==> src/rtl/conv_pkg.sv <==
// Shared types and constants for the 3x3 window generator.
package conv_pkg;

    localparam int PIX_W    = 8;
    localparam int WIN_TAPS = 9;

    typedef enum logic [1:0] {
        FILL   = 2'd0,
        STREAM = 2'd1,
        FLUSH  = 2'd2
    } state_t;

    function automatic int idx(input int ky, input int kx);
        return ky * 3 + kx;
    endfunction

endpackage

==> src/rtl/line_buffer.sv <==
// One image line of delay: a DEPTH-deep shift buffer, read-before-write on shift.
module line_buffer #(
    parameter int DEPTH = 64,
    parameter int WIDTH = 8
) (
    input  logic             clk_i,
    input  logic             shift_i,
    input  logic [WIDTH-1:0] din_i,
    output logic [WIDTH-1:0] dout_o
);

    logic [WIDTH-1:0] mem_q [DEPTH];

    always_ff @(posedge clk_i) begin
        if (shift_i) begin
            mem_q[0] <= din_i;
            for (int i = 1; i < DEPTH; i++) begin
                mem_q[i] <= mem_q[i-1];
            end
        end
    end

    assign dout_o = mem_q[DEPTH-1];

endmodule

==> src/rtl/conv_window_gen.sv <==
// Streaming zero-padded 3x3 window generator ("same" convolution) feeding Conv2D.
module conv_window_gen #(
    parameter int IMG_W = 64,
    parameter int IMG_H = 64,
    parameter int PIX_W = conv_pkg::PIX_W
) (
    input  logic                              clk_i,
    input  logic                              rst_ni,
    input  logic                              in_valid_i,
    output logic                              in_ready_o,
    input  logic [PIX_W-1:0]                  in_pixel_i,
    output logic                              win_valid_o,
    input  logic                              win_ready_i,
    output logic [conv_pkg::WIN_TAPS*PIX_W-1:0] win_data_o,
    output logic [$clog2(IMG_H)-1:0]          win_row_o,
    output logic [$clog2(IMG_W)-1:0]          win_col_o,
    output logic                              frame_done_o,
    output conv_pkg::state_t                  state_o
);
    import conv_pkg::*;

    localparam int RW = $clog2(IMG_H);
    localparam int CW = $clog2(IMG_W);
    localparam logic [RW-1:0] ROW_LAST = RW'(IMG_H - 1);
    localparam logic [CW-1:0] COL_LAST = CW'(IMG_W - 1);

    state_t                      state_q;
    logic [RW-1:0]               in_row_q, out_row_q, win_row_q;
    logic [CW-1:0]               in_col_q, out_col_q, win_col_q;
    logic                        win_valid_q;
    logic [WIN_TAPS*PIX_W-1:0]   win_data_q, win_d;
    logic [PIX_W-1:0]            tap_q [3][3];
    logic [PIX_W-1:0]            tap_d [3][3];
    logic [PIX_W-1:0]            new_col [3];
    logic [PIX_W-1:0]            new_pix, lb1_out, lb2_out;
    logic                        out_free, in_fire, flush_load, shift, load, win_fire, frame_done;

    always_comb begin
        out_free   = !win_valid_q || win_ready_i;
        in_ready_o = (state_q != FLUSH) && out_free;
        in_fire    = in_valid_i && in_ready_o;
        // Out counters wrap to (0,0) once the final window is loaded, which ends the flush.
        flush_load = (state_q == FLUSH) && out_free && !(out_row_q == '0 && out_col_q == '0);
        shift      = in_fire || flush_load;
        load       = ((state_q == STREAM) && in_fire) || flush_load;
        win_fire   = win_valid_q && win_ready_i;
        frame_done = win_fire && (state_q == FLUSH) && (win_row_q == ROW_LAST) && (win_col_q == COL_LAST);
        new_pix    = (state_q == FLUSH) ? '0 : in_pixel_i;
    end

    line_buffer #(.DEPTH(IMG_W), .WIDTH(PIX_W)) u_lb1 (
        .clk_i   (clk_i),
        .shift_i (shift),
        .din_i   (new_pix),
        .dout_o  (lb1_out)
    );

    line_buffer #(.DEPTH(IMG_W), .WIDTH(PIX_W)) u_lb2 (
        .clk_i   (clk_i),
        .shift_i (shift),
        .din_i   (lb1_out),
        .dout_o  (lb2_out)
    );

    // The right tap column is the newest pixel plus the same column one and two lines up.
    always_comb begin
        new_col[0] = lb2_out;
        new_col[1] = lb1_out;
        new_col[2] = new_pix;
        for (int ky = 0; ky < 3; ky++) begin
            tap_d[ky][0] = tap_q[ky][1];
            tap_d[ky][1] = tap_q[ky][2];
            tap_d[ky][2] = new_col[ky];
        end
    end

    always_comb begin
        win_d = '0;
        for (int ky = 0; ky < 3; ky++) begin
            for (int kx = 0; kx < 3; kx++) begin
                if (!((ky == 0 && out_row_q == '0) || (ky == 2 && out_row_q == ROW_LAST) ||
                      (kx == 0 && out_col_q == '0) || (kx == 2 && out_col_q == COL_LAST))) begin
                    win_d[idx(ky, kx)*PIX_W +: PIX_W] = tap_d[ky][kx];
                end
            end
        end
    end

    always_ff @(posedge clk_i or negedge rst_ni) begin
        if (!rst_ni) begin
            state_q     <= FILL;
            in_row_q    <= '0;
            in_col_q    <= '0;
            out_row_q   <= '0;
            out_col_q   <= '0;
            win_row_q   <= '0;
            win_col_q   <= '0;
            win_valid_q <= 1'b0;
            win_data_q  <= '0;
            for (int ky = 0; ky < 3; ky++) begin
                for (int kx = 0; kx < 3; kx++) begin
                    tap_q[ky][kx] <= '0;
                end
            end
        end else begin
            if (shift) begin
                tap_q <= tap_d;
            end

            if (load) begin
                win_valid_q <= 1'b1;
                win_data_q  <= win_d;
                win_row_q   <= out_row_q;
                win_col_q   <= out_col_q;
                if (out_col_q == COL_LAST) begin
                    out_col_q <= '0;
                    out_row_q <= (out_row_q == ROW_LAST) ? '0 : out_row_q + 1'b1;
                end else begin
                    out_col_q <= out_col_q + 1'b1;
                end
            end else if (win_fire) begin
                win_valid_q <= 1'b0;
            end

            if (in_fire) begin
                if (in_col_q == COL_LAST) begin
                    in_col_q <= '0;
                    in_row_q <= (in_row_q == ROW_LAST) ? '0 : in_row_q + 1'b1;
                end else begin
                    in_col_q <= in_col_q + 1'b1;
                end
            end

            case (state_q)
                FILL:    if (in_fire && in_row_q == RW'(1) && in_col_q == '0) state_q <= STREAM;
                STREAM:  if (in_fire && in_row_q == ROW_LAST && in_col_q == COL_LAST) state_q <= FLUSH;
                FLUSH:   if (frame_done) state_q <= FILL;
                default: state_q <= FILL;
            endcase
        end
    end

    assign win_valid_o  = win_valid_q;
    assign win_data_o   = win_data_q;
    assign win_row_o    = win_row_q;
    assign win_col_o    = win_col_q;
    assign frame_done_o = frame_done;
    assign state_o      = state_q;

endmodule

==> config.mk <==
export PLATFORM = ihp-sg13g2
export DESIGN_NAME = conv_window_gen
export DESIGN_NICKNAME = d
export VERILOG_FILES = /design/src/rtl/conv_pkg.sv /design/src/rtl/line_buffer.sv /design/src/rtl/conv_window_gen.sv
export SDC_FILE = /design/constraint.sdc
export NUM_CORES = 1
export LEC_CHECK = 0
export BUFFER_PORTS_ARGS = -buffer_cell sg13g2_buf_2
export CAP_MARGIN = 20
export CORE_MARGIN = 20
export CORE_UTILIZATION = 60
export CTS_CLUSTER_SIZE = 7
export DETAILED_ROUTE_END_ITERATION = 7
export GPL_TIMING_DRIVEN = 0
export PLACE_DENSITY = 0.84
export SYNTH_ARGS = -nofsm -noshare
export SYNTH_HDL_FRONTEND = slang
export SYNTH_SLANG_ARGS = --single-unit
==> constraint.sdc <==
create_clock -name clk_i -period 1.7 [get_ports clk_i]
set_input_delay 0.51 -clock clk_i [delete_from_list [all_inputs] [get_ports clk_i]]
set_output_delay 0.51 -clock clk_i [all_outputs]
set_load 0.02 [all_outputs]
==> results.py, run 1 <==
metrics = {
    "status": {
        "status": "finished with violations",
        "violations": "fanout limit, setup timing",
    },
    "critical_path": {
        "reg2reg_to": "win_row_o[5]$_DFFE_PN0P_",
        "crit_fanout": 6,
        "startpoint_type": "register",
        "endpoint_kind": "register",
        "cp.required_ns": 2.00,
        "ff2ff_setup_slack_ns": -0.21,
        "crit_start": "out_row_q[1]$_DFFE_PN0P_",
        "arrival_ns": 2.21,
        "critical_path_class": "reg2reg",
        "rr_startpoint": "out_row_q[1]$_DFFE_PN0P_",
        "reg2regPathDepth": 11,
    },
    "timing": {
        "fin_crit_ns": 1.91,
        "grt_setup_unrepaired": "true",
        "drv_fanout": 1,
        "slew_violations": 0,
        "worst_slew_pin_slew_ns": 0.536,
        "relSlewSlack_pct": 78.6,
        "fmax_mhz": 524,
        "setup_viol_count_final": 1054,
        "final-hold-violation-count": 0,
        "finalCritPeriodShare_pct": 112,
        "worst_slack_ns": -0.208,
        "hold-worst-slack_ns": 0.252,
        "fin_skew_ns": 0.0429,
    },
    "yosys": {
        "synth_most_common_cell": "dfrbpq_1",
        "synth_area_per_cell_um2": 31.1,
        "yosys-top-cells-area": "dfrbpq_1, mux2_1, buf_16, o21ai_1, nand2_1",
        "synth_cell_types": 32,
        "ys_ff_latch": 1183,
        "synth_area_mm2": 0.0863,
        "yosysSeqAreaShare_pct": 67.2,
        "synth_ff_type": "dfrbpq_1",
        "synth_top_area_share_pct": 67.2,
        "ys_warn_count": 1,
        "synth_cells": 2771,
        "yosysTopAreaCell": "dfrbpq_1",
        "synth_common_cells": "dfrbpq_1, mux2_1, buf_16",
    },
    "die": {
        "dieWidth_um": 419,
        "die_h_um": 419,
        "start_util_pct": 60.9,
        "std_cell_rows": 99,
        "ioPinCount": 101,
        "fp.dieArea_mm2": 0.176,
        "tap_cells": 0,
        "core_mm2": 0.142,
    },
    "power": {
        "combPwrFrac_pct": 5.5,
        "power.total_mw": 71.3,
        "power.density_mw_per_mm2": 634,
        "p_int_mw": 60.3,
        "sequentialPowerShare_pct": 54.5,
        "switching_share_pct": 15.4,
        "pwr-share-clk_pct": 40.0,
        "total_leakage_power_nw": 3140,
        "max-vdd-ir-drop_mv": 6.50,
        "switchingPower_mw": 10.9,
    },
    "flow_run": {
        "drv_cap": 0,
    },
    "detailed_routing": {
        "drt_iter0_drc": 1634,
        "wl_metal2_um": 96900,
        "drt_pre_antenna_iters": 5,
        "drc": 0,
        "dr_wl_metal4_um": 6540,
        "vias": 26900,
        "totalWireLength_um": 164000,
        "metal3_length_um": 60400,
        "routedWlPerCell_um": 37.0,
        "top_layer": "Metal5",
        "drtAntennaViolNets": 0,
        "vias_per_cell": 6.08,
    },
    "min_path": {
        "hold_start": "in_pixel_i[3]",
        "hold_path.class": "in2reg",
        "hold_end": "win_data_o[67]$_DFFE_PN0P_",
        "whs_path_depth": 3,
    },
    "cells_and_area": {
        "nets": 4435,
        "final_layout_size_suffix_gt1_share_pct": 15.3,
        "insertedDiodeCount": 0,
        "synthToLayoutAreaGrowth_pct": 30.2,
    },
    "placed_design": {
        "place.gp.congestion": 0.483,
        "port_buffers": 99,
        "dp_hpwl_um": 84800,
    },
    "global_routing": {
        "grt_usage_pct": 9.22,
        "globalRouteOverflowTotal": 0,
        "grt_first_pass_wirelength_um": 196000,
        "antenna_found_initial": 0,
        "grt_max_degree": 17,
        "grt_pass1_vias": 26800,
    },
    "clock_network": {
        "cts.clk_slew.worst_paths_ns": 0.02,
        "cts_max_level": 5,
        "clockBufferDepth": 4,
        "clock_latency_ns": 0.43,
        "cts_root_buffer": "buf_16",
        "cts_tree": "done",
        "cts_made_buffers": 218,
        "cts_sinks": 1183,
        "hold_buffers": 0,
    },
}
-- metrics by stage --
stage / area [um2] / util, % / worst slack (ns) / TNS, ns / instances
after global placement: 94600 / 66.7 / -1.07 / -156.41 / 3893
final: 112000 / 79.3 / -0.208 / -76.99 / 4430
after CTS: 107000 / 75.2 / -0.00213 / -0.00213 / 4302
after global routing: 112000 / 79.3 / -0.327 / -195.23 / 4430
after detailed placement: 95700 / 67.6 / -0.986 / -214.02 / 4052
after floorplan: 93700 / - / 0.208 / 0 / 3794
-- power by group through the flow --
stage               clock network [mW]  logic (mW)  registers [mW]
global placement                     0        2.65            39.1
global route                      29.5        4.09            38.9
CTS                               28.2        2.90            38.8
finish                            28.5        3.92            38.8
floorplan                            0        2.27            39.0
detailed placement                   0        2.81            39.1
-- layout by cell type (no fill, tap or decap), drive strengths merged, types with 6 or more instances in the layout --
master  instances
and2            6
buf           810
dfrbpq       1183
inv            69
mux2         1075
nand2          76
nand3          15
nand4          10
nor2            9
nor3            6
nor4            7
o21ai          98
tiehi        1024
xnor2          15
xor2            9
-- layout make-up --
| cell class | instances | area [um2] |
|---|---|---|
| Tie cell | 1024 | 7430 |
| Clock buffer | 227 | 10300 |
| Fill cell | 3831 | 29400 |
| Inverter | 69 | 376 |
| Multi-Input combinational cell | 1344 | 22100 |
| Buffer | 163 | 5580 |
| Sequential cell | 1183 | 58000 |
| Timing Repair Buffer | 420 | 8610 |
-- state kept, by name, indices dropped and copies added, names as in the netlist, 48 cells and up --
register and cells:
u_lb1.mem_q 512, win_data_o 72, tap_d 48, u_lb2.mem_q 512
-- kinds of logic after synthesis --
kind of cell | after synthesis | share of synthesized area [%]
flops | 1183 | 67.2
mux | 1075 | 22.6
buf+inv | 243 | 7.25
simple gates | 142 | 1.44
compound gates | 103 | 1.11
xor+xnor | 24 | 0.404
other cells | 1 | 0.00841
-- what timing repair did --
item,CTS,global route
pin swaps,7,18
endpoints found under the setup margin,846,922
resized for setup,134,398
setup buffers,25,140
-- routing by layer --
layer / GRT usage (%) / vias up
Metal1: - / 13000
Metal2: 23.8 / 13100
Metal3: 13.9 / 767
Metal4: 0.187 / 4
Metal5: 0 / -
-- worst max-delay path by stage --
stage | endpoint | slack, ns | cells past startpoint
global placement | win_data_o[19]$_DFFE_PN0P_ | -1.07 | 1
global route | u_lb1.mem_q[0][177]$_DFFE_PP_ | -0.33 | 12
finish | win_row_o[5]$_DFFE_PN0P_ | -0.21 | 11
floorplan | frame_done_o | 0.21 | 2
detailed placement | u_lb1.mem_q[0][249]$_DFFE_PP_ | -0.99 | 11
CTS | frame_done_o | -0.002 | 4
-- worst max-delay path, stage by stage, from the launching register on --
cell      delay, ns
dfrbpq_1       0.21
buf_8          0.10
nor4_2         0.24
nand4_1        0.24
buf_1          0.12
a22oi_1        0.13
buf_4          0.16
or2_1          0.13
buf_8          0.11
buf_16         0.08
buf_1          0.08
mux2_1         0.17
No activity file was read; power rests on OpenSTA's default activity.
==> run 2, diff against run 1 <==
--- a/config.mk
+++ b/config.mk
@@ -13,6 +13,7 @@
 export DETAILED_ROUTE_END_ITERATION = 7
 export GPL_TIMING_DRIVEN = 0
 export PLACE_DENSITY = 0.84
+export SKIP_LAST_GASP = 1
 export SYNTH_ARGS = -nofsm -noshare
 export SYNTH_HDL_FRONTEND = slang
 export SYNTH_SLANG_ARGS = --single-unit
==> results.py, run 2 (synthesis results as in run 1) <==
metrics = {
    "global_routing": {
        "globalRouteOverflowTotal": 0,
        "grt_max_degree": 17,
        "grt_first_pass_wirelength_um": 196000,
        "grt_usage_pct": 9.22,
        "grt_pass1_vias": 26800,
        "antenna_found_initial": 0,
    },
    "timing": {
        "setup_tns_ns": -28.36,
        "relSlewSlack_pct": 70.6,
        "grt_setup_unrepaired": "true",
        "setup_viol_count_final": 841,
        "fin_skew_ns": 0.0709,
        "final-hold-violation-count": 0,
        "worst_slew_pin_slew_ns": 0.738,
        "drv_fanout": 1,
        "finalCritPeriodShare_pct": 109,
        "fin_crit_ns": 1.86,
        "hold-worst-slack_ns": 0.232,
        "fmax_mhz": 538,
        "slew_violations": 0,
        "worst_slack_ns": -0.158,
    },
    "placed_design": {
        "place.gp.congestion": 0.483,
        "place_ws_ns": -0.986,
        "dp_hpwl_um": 84800,
        "port_buffers": 99,
    },
    "min_path": {
        "whs_path_depth": 3,
        "hold_start": "in_pixel_i[3]",
        "hold_end": "win_data_o[67]$_DFFE_PN0P_",
        "hold_path.class": "in2reg",
    },
    "cells_and_area": {
        "fill_cells": 3930,
        "most-common-layout-cells": "dfrbpq_1, mux2_1, tiehi, buf_16, buf_1",
        "multi_input_area_mm2": 0.0221,
        "nets": 4437,
        "fin_util_pct": 78.9,
        "final_common_cell": "dfrbpq_1",
        "regArea_mm2": 0.0580,
        "synthToLayoutAreaGrowth_pct": 29.6,
        "final_layout_size_suffix_gt1_share_pct": 15.0,
    },
    "detailed_routing": {
        "vias_per_cell": 6.06,
        "drtAntennaViolNets": 0,
        "drt_iter0_drc": 1761,
        "drt_pre_antenna_iters": 5,
        "routedWlPerCell_um": 36.5,
        "vias": 26900,
        "drc": 0,
        "totalWireLength_um": 162000,
    },
    "critical_path": {
        "cpMostUsedCell": "buf_16",
        "cp_slowest_cell": "nand4_1",
        "crit_fanout": 8,
        "critPathMaxStageDelay_ns": 0.23,
        "path_cells": "buf_8 > nor4_2 > nand4_1 > nor2_1 > nor2_2 > buf_8 > buf_16 > buf_16 > buf_16 > buf_16 > buf_16 > mux2_1",
        "ff2ff_setup_slack_ns": -0.16,
        "critical_path_class": "reg2reg",
        "reg2reg_to": "u_lb1.mem_q[0][191]$_DFFE_PP_",
        "reg2regPathDepth": 12,
        "startpoint_type": "register",
        "endpoint_kind": "register",
        "rr_startpoint": "out_row_q[1]$_DFFE_PN0P_",
        "cp.required_ns": 1.95,
        "arrival_ns": 2.11,
    },
    "clock_network": {
        "cts_tree": "done",
        "cts_root_buffer": "buf_16",
        "cts.clk_slew.worst_paths_ns": 0.03,
        "cts_made_buffers": 218,
        "clockBufferDepth": 4,
        "cts_sinks": 1183,
        "cts_max_level": 5,
        "clock_latency_ns": 0.45,
    },
    "die": {
        "ioPinCount": 101,
        "std_cell_rows": 99,
        "tap_cells": 0,
        "fp.dieArea_mm2": 0.176,
        "core_mm2": 0.142,
        "die_h_um": 419,
        "start_util_pct": 60.9,
        "dieWidth_um": 419,
    },
    "status": {
        "violations": "fanout limit, setup timing",
        "status": "finished with violations",
    },
    "flow_run": {
        "drv_cap": 0,
    },
    "power": {
        "total_leakage_power_nw": 3140,
        "max-vdd-ir-drop_mv": 13.6,
        "power.density_mw_per_mm2": 637,
        "power.total_mw": 71.3,
    },
}
run 2: cell count changes in the layout (fill, tap and decap cells not counted), sizes merged:
| cell | before | now |
|---|---|---|
| buf | 810 | 812 |
| antennanp | 0 | 2 |
run 2: worst max-delay path, delay by kind of cell, from the launching register on:
family	cells	cell delay, ns
flip-flops	1	0.18
AND/OR/NAND/NOR	4	0.67
multiplexers	1	0.21
buffers and inverters	7	0.59
run 2: power by group:
group / switching (mW) / internal, mW
Combinational: 1.56 / 2.28
Sequential: 0.266 / 38.6
Clock: 9.17 / 19.4
Total: 11.0 / 60.3
run 2: final cells by class:
class                   count  share of cell area [%]
repair buffers            424                    7.30
tie cells                1024                    6.65
plain buffers             161                    4.93
clock buffers             227                    9.21
inverters                  69                   0.336
multi-input cells        1344                    19.7
flip-flops and latches   1183                    51.8
diodes                      2                 0.00974
run 2: through the flow:
step	cells	instance area, um2
after global routing	4432	112000
after global placement	3893	94600
after CTS	4302	107000
after floorplan	3794	93700
after detailed placement	4052	95700
final	4434	112000
run 2: worst max-delay path by stage:
stage | depth (start not counted) | slack (ns) | start | to
final | 12 | -0.16 | out_row_q[1]$_DFFE_PN0P_ | u_lb1.mem_q[0][191]$_DFFE_PP_
after global routing | 12 | -0.43 | out_col_q[1]$_DFFE_PN0P_ | u_lb1.mem_q[0][191]$_DFFE_PP_
after CTS | 12 | -0.04 | out_row_q[0]$_DFFE_PN0P_ | win_data_o[37]$_DFFE_PN0P_
after detailed placement | 11 | -0.99 | win_ready_i | u_lb1.mem_q[0][249]$_DFFE_PP_
after global placement | 1 | -1.07 | rst_ni | win_data_o[19]$_DFFE_PN0P_
after floorplan | 2 | 0.21 | win_ready_i | frame_done_o
run 2: metal layers:
layer | routed length [um] | vias up | GRT usage, %
Metal5 | 184 | - | 0
Metal4 | 6910 | 19 | 0.187
Metal3 | 59800 | 797 | 13.9
Metal2 | 94900 | 13000 | 23.8
Metal1 | - | 13000 | -
run 2: repair_timing:
| action | in CTS | in global routing |
|---|---|---|
| resized for setup | 132 | 349 |
| setup endpoints to repair | 846 | 922 |
| pin swaps | 7 | 24 |
| setup buffers | 25 | 144 |
| hold buffers | 0 | 0 |
